<file path="config.mk">
export PLATFORM = ihp-sg13g2
export DESIGN_NAME = pe_loop_sequencer
export DESIGN_NICKNAME = d
export VERILOG_FILES = /design/src/rtl/pe_loop_sequencer_pkg.sv /design/src/rtl/pe_loop_sequencer_counter.sv /design/src/rtl/pe_loop_sequencer.sv
export SDC_FILE = /design/constraint.sdc
export NUM_CORES = 1
export LEC_CHECK = 0
export BUFFER_PORTS_ARGS = -buffer_cell sg13g2_buf_2
export CAP_MARGIN = 20
export CORE_MARGIN = 20
export CORE_UTILIZATION = 59
export DETAILED_ROUTE_END_ITERATION = 7
export PLACE_DENSITY = 0.91
export SLEW_MARGIN = 20
export SYNTH_ARGS = -nofsm -noshare
export SYNTH_HDL_FRONTEND = slang
export SYNTH_SLANG_ARGS = --single-unit
</file>
<file path="constraint.sdc">
create_clock -name i_clk -period 1.7 [get_ports i_clk]
set_input_delay 0.17 -clock i_clk [delete_from_list [all_inputs] [get_ports i_clk]]
set_output_delay 0.17 -clock i_clk [all_outputs]
set_load 0.01 [all_outputs]
</file>
<file path="src/rtl/pe_loop_sequencer_pkg.sv">
// Shared definitions for the PE loop sequencer: FSM states, default loop
// limits and the address widths derived from them.
package PECtlCfg;

   typedef enum logic [1:0] {
      IDLE  = 2'd0,
      RUN   = 2'd1,
      DRAIN = 2'd2,
      DONE  = 2'd3
   } state_t;

   localparam int S_MAX_DEF = 4;
   localparam int C_MAX_DEF = 8;
   localparam int M_MAX_DEF = 8;
   localparam int W_MAX_DEF = 64;

   // Address width for a pad of the given depth; never narrower than one bit.
   function automatic int addr_width(input int depth);
      return (depth > 1) ? $clog2(depth) : 1;
   endfunction

   function automatic int max_int(input int a, input int b);
      return (a > b) ? a : b;
   endfunction

   localparam int IP_AW_DEF = addr_width(S_MAX_DEF * C_MAX_DEF);
   localparam int WP_AW_DEF = addr_width(S_MAX_DEF * C_MAX_DEF * M_MAX_DEF);
   localparam int PP_AW_DEF = addr_width(M_MAX_DEF);

endpackage

</file>
<file path="src/rtl/pe_loop_sequencer_counter.sv">
// Bounded up-counter: counts 0..bound-1 while enabled; wrap flags the last value.
module pe_loop_counter
   import PECtlCfg::*;
#(
   parameter int WIDTH = 4
) (
   input  logic             clk,
   input  logic             srst,
   input  logic             en,
   input  logic             clr,
   input  logic [WIDTH-1:0] bound,
   output logic [WIDTH-1:0] count,
   output logic             wrap
);

   logic [WIDTH-1:0] count_reg;

   assign count = count_reg;
   assign wrap  = (count_reg == bound - WIDTH'(1));

   always_ff @(posedge clk) begin
      if (srst || clr) begin
         count_reg <= '0;
      end else if (en) begin
         count_reg <= wrap ? '0 : count_reg + WIDTH'(1);
      end
   end

endmodule

</file>
<file path="src/rtl/pe_loop_sequencer.sv">
// Loop-nest sequencer for a processing element: walks w/c/s/m, issues pad
// addresses and carries each token through a fetch -> mult -> sum pipeline.
module pe_loop_sequencer
   import PECtlCfg::*;
#(
   parameter int S_MAX = S_MAX_DEF,
   parameter int C_MAX = C_MAX_DEF,
   parameter int M_MAX = M_MAX_DEF,
   parameter int W_MAX = W_MAX_DEF,
   localparam int SW    = $clog2(S_MAX + 1),
   localparam int CW    = $clog2(C_MAX + 1),
   localparam int MW    = $clog2(M_MAX + 1),
   localparam int WW    = $clog2(W_MAX + 1),
   localparam int IP_AW = addr_width(S_MAX * C_MAX),
   localparam int WP_AW = addr_width(S_MAX * C_MAX * M_MAX),
   localparam int PP_AW = addr_width(M_MAX)
) (
   input  logic             i_clk,
   input  logic             i_rst,
   input  logic             i_start,
   input  logic [SW-1:0]    i_cfg_s,
   input  logic [CW-1:0]    i_cfg_c,
   input  logic [MW-1:0]    i_cfg_m,
   input  logic [WW-1:0]    i_cfg_w,
   input  logic             i_stall,
   input  logic             i_win_valid,
   output logic             o_win_pop,
   output logic [IP_AW-1:0] o_ip_addr,
   output logic [WP_AW-1:0] o_wp_addr,
   output logic [PP_AW-1:0] o_pp_addr,
   output logic             o_fetch_valid,
   output logic             o_mult_valid,
   output logic             o_sum_valid,
   output logic             o_sum_fstpix,
   output logic             o_forward,
   output logic             o_busy,
   output logic             o_done,
   output logic             o_cfg_err
);

   localparam int CNT_W = max_int(max_int(SW, CW), max_int(MW, WW));

   state_t state_reg, state_next;

   logic [SW-1:0] cfg_s_reg;
   logic [CW-1:0] cfg_c_reg;
   logic [MW-1:0] cfg_m_reg;
   logic [WW-1:0] cfg_w_reg;
   logic          drain_reg;
   logic          cfg_err_reg;

   logic cfg_ok, accept, fetch, pix_last, pass_last;

   // Counter chain index: 0=m (innermost), 1=s, 2=c, 3=w (outermost).
   logic [CNT_W-1:0] bound [4];
   logic [CNT_W-1:0] count [4];
   logic [3:0]       wrap;
   logic [4:0]       en_chain;

   logic [IP_AW-1:0] ip_next;
   logic [WP_AW-1:0] wp_next;

   logic             fetch_valid_reg, mult_valid_reg, sum_valid_reg;
   logic [IP_AW-1:0] ip_addr_reg;
   logic [WP_AW-1:0] wp_addr_reg;
   logic [PP_AW-1:0] pp_f_reg, pp_m_reg, pp_s_reg;
   logic             fst_f_reg, fst_m_reg, fst_s_reg;
   logic             fwd_f_reg, fwd_m_reg, fwd_s_reg;

   assign cfg_ok = (i_cfg_s != '0) && (i_cfg_s <= SW'(S_MAX)) &&
                   (i_cfg_c != '0) && (i_cfg_c <= CW'(C_MAX)) &&
                   (i_cfg_m != '0) && (i_cfg_m <= MW'(M_MAX)) &&
                   (i_cfg_w != '0) && (i_cfg_w <= WW'(W_MAX));

   assign accept = (state_reg == IDLE) && i_start && cfg_ok && !i_stall && !i_rst;
   assign fetch  = (state_reg == RUN) && i_win_valid && !i_stall && !i_rst;

   assign bound[0] = CNT_W'(cfg_m_reg);
   assign bound[1] = CNT_W'(cfg_s_reg);
   assign bound[2] = CNT_W'(cfg_c_reg);
   assign bound[3] = CNT_W'(cfg_w_reg);

   assign en_chain[0] = fetch;

   generate
      for (genvar gi = 0; gi < 4; gi++) begin : g_loop
         pe_loop_counter #(.WIDTH(CNT_W)) u_cnt (
            .clk   (i_clk),
            .srst  (i_rst),
            .en    (en_chain[gi]),
            .clr   (accept),
            .bound (bound[gi]),
            .count (count[gi]),
            .wrap  (wrap[gi])
         );
         assign en_chain[gi+1] = en_chain[gi] && wrap[gi];
      end
   endgenerate

   // A fetch that carries the m, s and c chains closes the current pixel.
   assign pix_last  = en_chain[3];
   assign pass_last = en_chain[4];
   assign o_win_pop = pix_last;

   assign ip_next = IP_AW'(int'(count[1]) * C_MAX + int'(count[2]));
   assign wp_next = WP_AW'((int'(count[1]) * C_MAX + int'(count[2])) * M_MAX + int'(count[0]));

   always_comb begin
      state_next = state_reg;
      o_busy     = 1'b0;
      o_done     = 1'b0;
      unique case (state_reg)
         IDLE:  if (i_start && cfg_ok) state_next = RUN;
         RUN: begin
            o_busy = 1'b1;
            if (pass_last) state_next = DRAIN;
         end
         DRAIN: begin
            o_busy = 1'b1;
            if (drain_reg) state_next = DONE;
         end
         DONE: begin
            o_done     = 1'b1;
            state_next = IDLE;
         end
         default: state_next = IDLE;
      endcase
   end

   always_ff @(posedge i_clk) begin
      if (i_rst) begin
         state_reg       <= IDLE;
         cfg_s_reg       <= '0;
         cfg_c_reg       <= '0;
         cfg_m_reg       <= '0;
         cfg_w_reg       <= '0;
         drain_reg       <= 1'b0;
         cfg_err_reg     <= 1'b0;
         fetch_valid_reg <= 1'b0;
         mult_valid_reg  <= 1'b0;
         sum_valid_reg   <= 1'b0;
         ip_addr_reg     <= '0;
         wp_addr_reg     <= '0;
         pp_f_reg        <= '0;
         pp_m_reg        <= '0;
         pp_s_reg        <= '0;
         fst_f_reg       <= 1'b0;
         fst_m_reg       <= 1'b0;
         fst_s_reg       <= 1'b0;
         fwd_f_reg       <= 1'b0;
         fwd_m_reg       <= 1'b0;
         fwd_s_reg       <= 1'b0;
      end else if (!i_stall) begin
         state_reg   <= state_next;
         // DRAIN lasts exactly two cycles: enough for mult and sum to empty.
         drain_reg   <= (state_reg == DRAIN) && !drain_reg;
         cfg_err_reg <= (state_reg == IDLE) && i_start && !cfg_ok;
         if (accept) begin
            cfg_s_reg <= i_cfg_s;
            cfg_c_reg <= i_cfg_c;
            cfg_m_reg <= i_cfg_m;
            cfg_w_reg <= i_cfg_w;
         end

         fetch_valid_reg <= fetch;
         if (fetch) begin
            ip_addr_reg <= ip_next;
            wp_addr_reg <= wp_next;
            pp_f_reg    <= PP_AW'(count[0]);
            fst_f_reg   <= (count[1] == '0) && (count[2] == '0);
            fwd_f_reg   <= pix_last;
         end

         // Flags are qualified by valid so a bubble never carries stale markers.
         mult_valid_reg <= fetch_valid_reg;
         pp_m_reg       <= pp_f_reg;
         fst_m_reg      <= fetch_valid_reg && fst_f_reg;
         fwd_m_reg      <= fetch_valid_reg && fwd_f_reg;

         sum_valid_reg  <= mult_valid_reg;
         pp_s_reg       <= pp_m_reg;
         fst_s_reg      <= mult_valid_reg && fst_m_reg;
         fwd_s_reg      <= mult_valid_reg && fwd_m_reg;
      end
   end

   // The psum pad is touched by the sum stage, so its address leaves with that stage.
   assign o_ip_addr     = ip_addr_reg;
   assign o_wp_addr     = wp_addr_reg;
   assign o_pp_addr     = pp_s_reg;
   assign o_fetch_valid = fetch_valid_reg;
   assign o_mult_valid  = mult_valid_reg;
   assign o_sum_valid   = sum_valid_reg;
   assign o_sum_fstpix  = fst_s_reg;
   assign o_forward     = fwd_s_reg;
   assign o_cfg_err     = cfg_err_reg;

endmodule

</file>
# After elaboration in Yosys (flattened, before gate mapping)
# Cells that the tools add are included.
[op_classes]
n_bitwise = 1
add_sub_neg = 10
n_lt_le_gt_ge = 4
shifts = 0
mux = 10
eq_ne = 10
mul = 0
n_div = 0
n_reduce_logical = 42
[ops]
columns = ["operator", "n"]
rows = [
  ["$add A7 B1 Y7 const B", 4],
  ["$eq A7 B7 Y1", 4],
  ["$mux W7", 4],
  ["$logic_and A1 B1 Y1", 26],
  ["$logic_not A7 Y1", 2],
  ["$sub A4 B1 Y5 const B", 2],
  ["$add A8 B7 Y8", 1],
  ["$le A4 B4 Y1 const B", 2],
  ["$pmux W2 S4", 1],
  ["$reduce_bool A4 Y1", 2],
  ["$le A7 B7 Y1 const B", 1],
  ["$reduce_bool A7 Y1", 1],
  ["$sub A7 B1 Y7 const B", 1],
  ["$mux W2", 3],
  ["$add A5 B5 Y5", 1],
  ["$eq A2 B2 Y1 const B", 2],
  ["$logic_not A1 Y1", 4],
  ["$ne A2 B2 Y1 const B", 2],
  ["$reduce_and A2 Y1", 2],
  ["$reduce_and A4 Y1", 1],
  ["$sub A3 B1 Y4 const B", 1],
  ["$le A3 B3 Y1 const B", 1],
  ["$reduce_bool A3 Y1", 1],
  ["$eq A2 B1 Y1 const B", 1],
  ["other kinds (6)", 7],
]
[totals]
ramBits = 0
rom_bits = 0
ff_bits = 81
wordCells = 102
latchBits = 0
out_inout_bits = 25
n_memories = 0

# Depth between registers and ports, before layout
# Gate-level depths: netlist (run 1).
[logic_depth]
depth_word = 12
depth_mapped = 10
ltp_nobuf = 7

# Modules after synthesis
# A second synthesis (run 1) with hierarchy kept.
[hier_totals]
hier_cells = 573
area_unflattened_um2 = 8799.2
[modules_own_cells]
columns = ["module", "instances", "area_each_um2", "cells_each", "seq_area_each_um2"]
rows = [
  ["pe_loop_sequencer", 1, 4800.8, 277, 2449.4],
  ["pe_loop_counter", 4, 999.6, 74, 342.9],
]

# Worst setup path after synthesis (run 1)
# No wires, ideal clock.
[synth_timing]
path_type = "input to register"
start = "in i_cfg_w[0]"
end = "reg cfg_s_reg[0]"
setup_slack_ns = 0.213
path_stages = 9
arrival_ns = 1.362
path_cell_list = "or4_1 nor3_1 xor2_1 nor4_1 nand3b_1 buf_2 buf_4 mux2_1 nor2b_1"
[synth_via]
elab_chain_cells = 7
word_cells_on_any_way = 8
classes_between = "order compare: 1; reduce/logical: 7"
[synth_rtl]
columns = ["element", "line", "source"]
rows = [
  ["start, declared", "pe_loop_sequencer.sv:24", "input logic [WW-1:0] i_cfg_w,"],
  ["parallel branches: the longest is 2 deep, another holds $le A7 B7 Y1", "n/a", ""],
  ["$logic_and A1 B1 Y1 (*)", "pe_loop_sequencer.sv:73", "(i_cfg_w != '0) && (i_cfg_w <= WW'(W_MAX));"],
  ["$logic_and A1 B1 Y1 (*) (3 in a row)", "pe_loop_sequencer.sv:75", "assign accept = (state_reg == IDLE) && i_start && cfg_ok && !i_stall && !i_rst;"],
  ["$reduce_and A2 Y1 (no source line) (*)", "n/a", ""],
  ["end signal, assigned", "pe_loop_sequencer.sv:159", "cfg_s_reg <= i_cfg_s;"],
  ["end, declared", "pe_loop_sequencer.sv:45", "logic [SW-1:0] cfg_s_reg;"],
]
# Every way passes the cells marked *.
# A chain may end at the register's enable or synchronous reset.

# Worst setup path in the final report (run 1)
[layout_timing]
start = "reg g_loop[0].u_cnt.count_reg[3]"
end = "out o_win_pop"
[layout_via]
elab_chain_cells = 4
[layout_rtl]
columns = ["element", "line", "source"]
rows = [
  ["start, declared", "pe_loop_sequencer_counter.sv:16", "logic [WIDTH-1:0] count_reg;"],
  ["start signal, assigned", "pe_loop_sequencer_counter.sv:25", "count_reg <= wrap ? '0 : count_reg + WIDTH'(1);"],
  ["$eq A7 B7 Y1", "pe_loop_sequencer_counter.sv:19", "assign wrap = (count_reg == bound - WIDTH'(1));"],
  ["$logic_and A1 B1 Y1 (3 in a row)", "pe_loop_sequencer.sv:96", "assign en_chain[gi+1] = en_chain[gi] && wrap[gi];"],
  ["end, declared", "pe_loop_sequencer.sv:27", "output logic o_win_pop,"],
]
# No other way between the ends.

==> flow_metrics.tcl, run 1 <==
set metrics [dict create \
    status "finished with violations" \
    failed_checks "fanout limit" \
    dieArea_um2 24900 \
    htreeDepth 4 \
    vias_per_cell 5.88 \
    drv_slew 0 \
    layout-drive-gt1-share_pct 12.6 \
    setup_violations 0 \
    ios 48 \
    wl_per_cell_um 23.0 \
    power_mw 3.77 \
    cp.arrival_ns 1.44 \
    ir_worst_vdd_v 0.00697 \
    worstPathRequired_ns 1.53 \
    max_freq_mhz 622 \
    p_int_mw 3.24 \
    grt-ovfl-total 0 \
    seq_area_frac_synth_pct 46.6 \
    cts_tree "done" \
    worstReg2RegStart "cfg_s_reg[1]" \
    crit_start "g_loop[0].u_cnt.count[3]" \
    insertedDiodeCount 0 \
    initial_core_util_pct 61.4 \
    maxCapViolCount 0 \
    grt_antenna_before_repair 0 \
    initialDrtViolationCount 277 \
    via_count 3863 \
    clock_sinks 78 \
    rsz0062_at_grt "yes" \
    cts_buffer_depth 2 \
    chipHeight_um 158 \
    min_period_over_period_pct 94.6 \
    synthFlopType "dfrbpq_1" \
    worst-path-max-fanout 8 \
    clockRootBuffer "buf_4" \
    drc_errors 0 \
    final_cells 657 \
    ys_seq_elements 78 \
    clkTransAtPathRegs_ns 0.03 \
    synth_cell_type_count 33 \
    antenna_left 0 \
    clk_latency_ns 0.33 \
    clkPwrFrac_pct 31.2 \
    skew_ns 0.00306 \
    grt_pass1_wl_um 23400 \
    layout-area-overhead-vs-synth_pct 16.5 \
    path_buf_inv 2 \
    drv_fanout 1 \
    grt.total_usage_pct 8.33 \
    maxSlewHeadroom_pct 90.3 \
    cp_common_cell "buf_2" \
    num_rows 30 \
    slowest_stage "dfrbpq_2" \
    gp_congestion 0.502 \
    critPathLaunchType "flop" \
    grt_pass1_vias 3703 \
    dp_cells 634 \
    largest_reg_flops 28 \
    crit_chain "xor2_1 -> mux2_1 -> o21ai_1 -> buf_2 -> nand3_1 -> nor3_2 -> buf_2" \
    cts_buffers 17 \
    max_stage_delay_ns 0.24 \
    p_comb_share_pct 2.9 \
    drt-pass1-iter-count 4 \
    critPathTopFamily "simple AND/OR/NAND/NOR gates" \
    syn_area_per_cell_um2 16.1 \
    num_tap_cells 0 \
    hold_class "primary input to flop" \
    endpoint_kind "output pin" \
    p_leak_nw 293 \
    crit_type "flop to output pin" \
    min-delay-start "i_stall" \
    p_seq_share_pct 66.0 \
    core_area_um2 13300 \
    switchingPower_uw 536 \
    swShare_pct 14.2 \
    hpwlAfterDp_um 11900 \
    grt_max_degree 17 \
    fill_cells 580 \
    synth_cells 510 \
    fp.dieW_um 158 \
    period_minus_slack_ns 1.61 \
    yosys_warnings 1 \
    syn_area_um2 8190 \
    finalHoldViolations 0 \
    io_buffer_count 47 \
    worstMarginPinSlew_ns 0.244 \
    nets 680 \
    wl_um 15100 \
    power_density_nw_per_um2 395 \
    cts-hold-fix-buffers 0 \
]
-- path summary, 6_finish.rpt --
| check | to | slack, ns | cells past startpoint |
|---|---|---|---|
| max | o_win_pop | 0.09 | 7 |
| min | drain_reg | 0.08 | 3 |
| max reg2reg | g_loop[3].u_cnt.count[6] | 0.09 | 9 |
| min reg2reg | o_ip_addr[1] | 0.30 | 2 |
-- Yosys cell counts, types with 2 or more instances --
cell / count / area share, %
dfrbpq_1: 78 / 47
nor2_1: 52 / 4.6
nand2_1: 47 / 4.2
a21oi_1: 41 / 4.5
nor2b_1: 37 / 4.1
xnor2_1: 28 / 5.0
buf_1: 23 / 2.0
o21ai_1: 22 / 2.4
mux2_1: 20 / 4.4
nand2b_1: 17 / 1.9
nor3_1: 16 / 1.8
xor2_1: 16 / 2.8
inv_1: 15 / 1.0
a22oi_1: 11 / 1.5
nor4_1: 11 / 1.5
nand3b_1: 10 / 1.6
nand3_1: 9 / 1.0
nand4_1: 9 / 1.2
buf_2: 7 / 0.78
buf_4: 7 / 1.2
and2_1: 6 / 0.66
or2_1: 4 / 0.44
or4_1: 4 / 0.71
and3_1: 3 / 0.47
or3_1: 3 / 0.47
a21o_1: 2 / 0.31
a221oi_1: 2 / 0.35
and4_1: 2 / 0.35
buf_8: 2 / 0.58
nor3_2: 2 / 0.40
nor4_2: 2 / 0.53
-- worst reg2reg max path: cells and delay by family, from the launching register on --
| family | cells | stage delay [ns] |
|---|---|---|
| DFF | 1 | 0.24 |
| buffers and inverters | 2 | 0.29 |
| AOI/OAI and AO/OA | 2 | 0.20 |
| xor gates and xnor gates | 1 | 0.13 |
| and+or+nand+nor | 4 | 0.63 |
-- repair_timing --
| item | CTS | global route |
|---|---|---|
| setup buffers | 1 | 3 |
| gates resized for setup | 2 | 8 |
| pin swaps | 1 | 3 |
| setup endpoints to repair | 1 | 11 |
-- layer usage --
metal | wire [µm] | global-route usage (%) | vias up
Metal5 | 0 | 0 | -
Metal4 | 875 | 0.279 | 0
Metal3 | 6040 | 11.6 | 148
Metal2 | 8230 | 22.7 | 1720
Metal1 | - | - | 1995
-- per-stage QoR --
stage	hold WS, ns	TNS (ns)	setup WS, ns	instance area (µm²)	util, %
6_report	0.0840	0	0.0916	9540	71.6
4_1_cts	0.0683	0	0.00414	9480	71.1
2_1_floorplan	0.271	0	0.213	8750	-
5_1_grt	0.0696	-0.00776	-0.00429	9540	71.6
3_3_place_gp	0.283	0	0.00129	9060	67.9
3_5_place_dp	0.289	-0.612	-0.0583	9060	67.9
-- power by group through the flow --
stage | Sequential [mW] | Combinational (mW) | Clock, mW
6_report | 2.49 | 0.108 | 1.18
5_1_grt | 2.49 | 0.119 | 1.28
4_1_cts | 2.49 | 0.103 | 1.19
3_5_place_dp | 2.51 | 0.102 | 0
3_3_place_gp | 2.51 | 0.0987 | 0
2_1_floorplan | 2.51 | 0.0631 | 0
-- cell families after synthesis --
kind of cell    count (synthesis)  synth area share (%)
compound gates                 78                  9.10
xor+xnor                       44                  7.80
other cells                     1                0.0886
flops                          78                  46.6
simple gates                  234                  25.8
mux                            20                  4.43
buf+inv                        55                  6.18
-- placed cells by master (no fill, tap or decap) --
cell      netlist  final
tiehi           1     78
dfrbpq_1       78     75
nor2_1         52     52
buf_2           7     51
nand2_1        47     46
a21oi_1        41     40
nor2b_1        37     37
buf_1          23     37
xnor2_1        28     28
o21ai_1        22     22
mux2_1         20     20
inv_1          15     17
nand2b_1       17     17
xor2_1         16     16
buf_8           2     16
nor3_1         16     14
a22oi_1        11     11
nand3b_1       10     10
nor4_1         11     10
nand3_1         9      9
nand4_1         9      9
and2_1          6      6
nor3_2          2      4
or4_1           4      4
or2_1           4      4
buf_4           7      4
or3_1           3      3
nor4_2          2      3
and3_1          3      3
dfrbpq_2        0      3
a21o_1          2      2
a221oi_1        2      2
and4_1          2      2
a21oi_2         0      1
nand2_2         0      1
-- cell type report --
class | count | area, µm² | area share (%)
multi-input cells | 376 | 3890 | 40.8
flip-flops and latches | 78 | 3830 | 40.1
repair buffers | 91 | 775 | 8.12
tie cells | 78 | 566 | 5.93
clock buffers | 17 | 392 | 4.11
inverters | 15 | 81.6 | 0.856
clock inverters | 2 | 10.9 | 0.114
(Power assumes the default switching activity.)
==> inputs of run 2 (changes only) <==
--- a/config.mk
+++ b/config.mk
@@ -7,10 +7,12 @@
 export LEC_CHECK = 0
 export BUFFER_PORTS_ARGS = -buffer_cell sg13g2_buf_2
 export CAP_MARGIN = 20
-export CORE_MARGIN = 20
+export CORE_MARGIN = 30
 export CORE_UTILIZATION = 59
 export DETAILED_ROUTE_END_ITERATION = 7
+export MAX_ROUTING_LAYER = Metal4
 export PLACE_DENSITY = 0.91
+export REMOVE_ABC_BUFFERS = 1
 export SLEW_MARGIN = 20
 export SYNTH_ARGS = -nofsm -noshare
 export SYNTH_HDL_FRONTEND = slang
==> flow_metrics.tcl, run 2 (synthesis gave the netlist of run 1 again) <==
set metrics [dict create \
    fp.dieW_um 178 \
    clock_sinks 78 \
    drt-pass1-iter-count 4 \
    max_stage_delay_ns 0.19 \
    nets 692 \
    grt_max_degree 17 \
    p_comb_share_pct 2.9 \
    worstPathRequired_ns 1.53 \
    final_cell_mix "tiehi, dfrbpq_1, nor2_1, buf_1, buf_2" \
    final_cells 669 \
    p_seq_share_pct 65.8 \
    min_period_over_period_pct 101 \
    clk_latency_ns 0.34 \
    power_density_nw_per_um2 394 \
    skew_ns 0.00537 \
    hold_class "primary input to flop" \
    maxCapViolCount 0 \
    worstMarginPinSlew_ns 0.280 \
    crit_type "flop to output pin" \
    hpwlAfterDp_um 11700 \
    final_common_cell "tiehi" \
    grt.total_usage_pct 9.13 \
    wl_um 15200 \
    core_area_um2 13700 \
    clkTransAtPathRegs_ns 0.03 \
    largest_reg_flops 28 \
    grt_pass1_vias 3794 \
    htreeDepth 4 \
    chipHeight_um 178 \
    grt_antenna_before_repair 0 \
    status "finished with violations" \
    clockRootBuffer "buf_4" \
    grt-ovfl-total 0 \
    layout-area-overhead-vs-synth_pct 17.2 \
    initial_core_util_pct 59.7 \
    finalHoldViolations 0 \
    layout-drive-gt1-share_pct 11.4 \
    dp_cells 638 \
    drc_errors 0 \
    maxSlewHeadroom_pct 88.9 \
    via_count 3911 \
    dieArea_um2 31600 \
    setup_violations 1 \
    p_leak_nw 309 \
    period_minus_slack_ns 1.72 \
    cts_tree "done" \
    ir_worst_vdd_v 0.00695 \
    critPathLaunchType "flop" \
    path_buf_inv 3 \
    clkPwrFrac_pct 31.3 \
    num_rows 31 \
    p_int_mw 3.24 \
    cp.arrival_ns 1.55 \
    io_buffer_count 47 \
    worst_slack_ns -0.0213 \
    vias_per_cell 5.85 \
    rsz0062_at_grt "yes" \
    switchingPower_uw 543 \
    slowest_stage "dfrbpq_2" \
    max_freq_mhz 581 \
    wl_per_cell_um 22.7 \
    post-route-util_pct 69.9 \
    grt_pass1_wl_um 24100 \
    cts_buffers 17 \
    ios 48 \
    drv_slew 0 \
    cts_buffer_depth 2 \
    power_mw 3.78 \
    crit_chain "nor3_2 -> buf_1 -> nand4_1 -> o21ai_1 -> buf_2 -> nand3_1 -> nor3_2 -> buf_2" \
    critPathTopFamily "simple AND/OR/NAND/NOR gates" \
    insertedDiodeCount 0 \
    num_tap_cells 0 \
    initialDrtViolationCount 261 \
    gp_congestion 0.603 \
    failed_checks "fanout limit, setup timing" \
    endpoint_kind "output pin" \
    antenna_left 0 \
    worst-path-max-fanout 3 \
    fin_tns_setup_ns -0.0213 \
    drv_fanout 1 \
    swShare_pct 14.4 \
]
run 2: worst paths after layout:
kind	from	to	slack [ns]	depth (start not counted)
setup / recovery	cfg_m_reg[0]	o_win_pop	-0.02	8
hold / removal	i_stall	drain_reg	0.08	3
setup reg to reg	cfg_m_reg[0]	g_loop[1].u_cnt.count[5]	0.05	11
hold reg to reg	o_ip_addr[0]	o_ip_addr[0]	0.30	2
run 2: timing repair:
item	in CTS	in global routing
setup endpoints to repair	1	9
gates resized for setup	3	3
setup buffers	2	10
gates cloned	0	0
pin swaps	1	6
hold buffers	1	0
endpoints found under the hold margin	2	0
run 2: cell type report:
cell class	count	area [µm²]
tie cells	78	566
inverters	15	81.6
repair buffers	103	847
clock inverters	2	10.9
fillers	630	4120
flip-flops and latches	78	3820
clock buffers	17	392
multi-input cells	376	3880
run 2: per-stage QoR:
step	cell area (µm²)	setup slack (ns)	hold WS, ns
CTS	9520	0.00660	0.0680
floorplan	8330	-0.192	0.223
detailed placement	9070	0.0743	0.293
global route	9600	-0.124	0.0747
global placement	9070	0.137	0.282
finish	9600	-0.0213	0.0833
run 2: metal layers:
layer   GRT usage (%)  share of wire, %  wire length (µm)  vias up
Metal4         0.0425               4.6               696        0
Metal3           9.63                40              6160      137
Metal2           17.6                55              8370     1749
Metal5              -                 0                 0        -
Metal1              -                 -                 -     2025
run 2: worst min-delay path: stages:
cell	delay (ns)
buf_2	0.10
a21oi_1	0.08
nor2_1	0.03
run 2: power groups by stage:
stage / combinational [mW] / clock [mW] / sequential, mW
2_1_floorplan: 0.0469 / 0 / 2.51
3_3_place_gp: 0.100 / 0 / 2.51
3_5_place_dp: 0.103 / 0 / 2.51
4_1_cts: 0.105 / 1.21 / 2.49
5_1_grt: 0.124 / 1.27 / 2.49
6_report: 0.110 / 1.18 / 2.49
==> inputs of run 3 (changes only) <==
--- a/config.mk
+++ b/config.mk
@@ -11,7 +11,7 @@
 export CORE_UTILIZATION = 59
 export DETAILED_ROUTE_END_ITERATION = 7
 export MAX_ROUTING_LAYER = Metal4
-export PLACE_DENSITY = 0.91
+export PLACE_DENSITY = 0.82
 export REMOVE_ABC_BUFFERS = 1
 export SLEW_MARGIN = 20
 export SYNTH_ARGS = -nofsm -noshare
==> flow_metrics.tcl, run 3 (synthesis gave the netlist of run 1 again) <==
set metrics [dict create \
    chipHeight_um 178 \
    post-route-util_pct 69.3 \
    fill_cells 645 \
    fin_tns_setup_ns 0 \
    clockRootBuffer "buf_4" \
    critPathLaunchType "flop" \
    drt-pass1-iter-count 4 \
    cts_tree "done" \
    crit_type "flop to output pin" \
    num_tap_cells 0 \
    setup_violations 0 \
    swShare_pct 14.3 \
    grt_pass1_vias 3706 \
    skew_ns 0.00818 \
    largest_reg_flops 28 \
    clk_latency_ns 0.34 \
    initialDrtViolationCount 180 \
    status "finished with violations" \
    use_metal3_pct 9.11 \
    core_area_um2 13700 \
    ir_worst_vdd_v 0.00556 \
    dieArea_um2 31600 \
    hpwlAfterDp_um 11700 \
    grt_pass1_wl_um 23300 \
    num_rows 31 \
    nets 682 \
    rsz0062_at_grt "yes" \
    postLayoutCellArea_um2 9510 \
    hold_class "primary input to flop" \
    gr-usage-metal4_pct 0.227 \
    insertedDiodeCount 0 \
    cts_buffers 17 \
    placed_area_um2 9050 \
    clkPwrFrac_pct 31.3 \
    worstPathRequired_ns 1.53 \
    grtUsagemetal2_pct 17.0 \
    final_cell_mix "dfrbpq_1, tiehi, nor2_1, buf_2, nand2_1" \
    clock_sinks 78 \
    maxCapViolCount 0 \
    endpoint_kind "output pin" \
    cts-hold-fix-buffers 0 \
    worst-path-max-fanout 3 \
    drv_slew 0 \
    gp_congestion 0.605 \
    maxSlewHeadroom_pct 88.8 \
    period_minus_slack_ns 1.61 \
    antenna_left 0 \
    drc_errors 0 \
    grt-ovfl-total 0 \
    p_leak_nw 310 \
    cts_buffer_depth 2 \
    via_count 3748 \
    finalHoldViolations 0 \
    worstMarginPinSlew_ns 0.280 \
    grt_antenna_before_repair 0 \
    layout-drive-gt1-share_pct 10.9 \
    failed_checks "fanout limit" \
    grt_max_degree 17 \
    p_int_mw 3.24 \
    min_period_over_period_pct 94.7 \
    switchingPower_uw 540 \
    p_seq_share_pct 65.9 \
    initial_core_util_pct 59.7 \
    power_density_nw_per_um2 397 \
    cp.arrival_ns 1.44 \
    ios 48 \
    p_comb_share_pct 2.8 \
    wl_per_cell_um 22.1 \
    clkTransAtPathRegs_ns 0.03 \
    wl_um 14500 \
    htreeDepth 4 \
    max_freq_mhz 621 \
    vias_per_cell 5.69 \
    fp.dieW_um 178 \
    grt.total_usage_pct 8.82 \
    io_buffer_count 47 \
    busiest_layer "Metal2" \
    drv_fanout 1 \
    layout-area-overhead-vs-synth_pct 16.1 \
]
run 3: area by class of cell:
type,instances,area [µm²],area share (%)
clock buffers,17,392,4.12
clock inverters,2,10.9,0.115
inverters,15,81.6,0.859
multi-input cells,376,3870,40.7
flip-flops and latches,78,3820,40.2
tie cells,78,566,5.95
repair buffers,93,764,8.03
run 3: final timing paths:
check | start | to | slack [ns] | depth (start not counted)
min | i_stall | drain_reg | 0.07 | 3
min reg2reg | fwd_f_reg | fwd_f_reg | 0.30 | 2
max reg2reg | cfg_m_reg[1] | g_loop[2].u_cnt.count[3] | 0.14 | 10
max | cfg_m_reg[2] | o_win_pop | 0.09 | 7
run 3: timing repair:
| action | CTS | global route |
|---|---|---|
| gates resized for setup | 2 | 1 |
| pin swaps | 1 | 2 |
| setup buffers | 1 | 5 |
| endpoints found under the setup margin | 1 | 4 |
run 3: routing by layer:
| metal | wire, µm | vias up | part of all wire (%) |
|---|---|---|---|
| Metal4 | 544 | 0 | 3.7 |
| Metal2 | 8080 | 1651 | 56 |
| Metal5 | 0 | - | 0 |
| Metal1 | - | 2006 | - |
| Metal3 | 5910 | 91 | 41 |
run 3: power by group through the flow:
stage / Combinational [mW] / Sequential, mW / Clock, mW
after floorplan: 0.0469 / 2.51 / 0
after global placement: 0.0994 / 2.51 / 0
after detailed placement: 0.102 / 2.51 / 0
after CTS: 0.102 / 2.49 / 1.21
after global routing: 0.119 / 2.49 / 1.28
final: 0.105 / 2.49 / 1.18
run 3: worst max-delay path, cell delays in order (launching register included):
cell and delay (ns):
dfrbpq_1 0.21, nor3_2 0.12, mux2_1 0.19, o21ai_1 0.12
buf_1 0.12, nand3_1 0.12, nor3_2 0.11, buf_2 0.12
run 3: through the flow:
step / setup WS, ns / total power [mW] / cells / hold WS (ns)
floorplan: -0.192 / 2.56 / 547 / 0.223
global route: -0.0359 / 3.88 / 659 / 0.0657
finish: 0.0895 / 3.78 / 659 / 0.0699
detailed placement: 0.0293 / 2.62 / 635 / 0.292
global placement: 0.150 / 2.61 / 635 / 0.285
CTS: 0.00728 / 3.80 / 654 / 0.0582
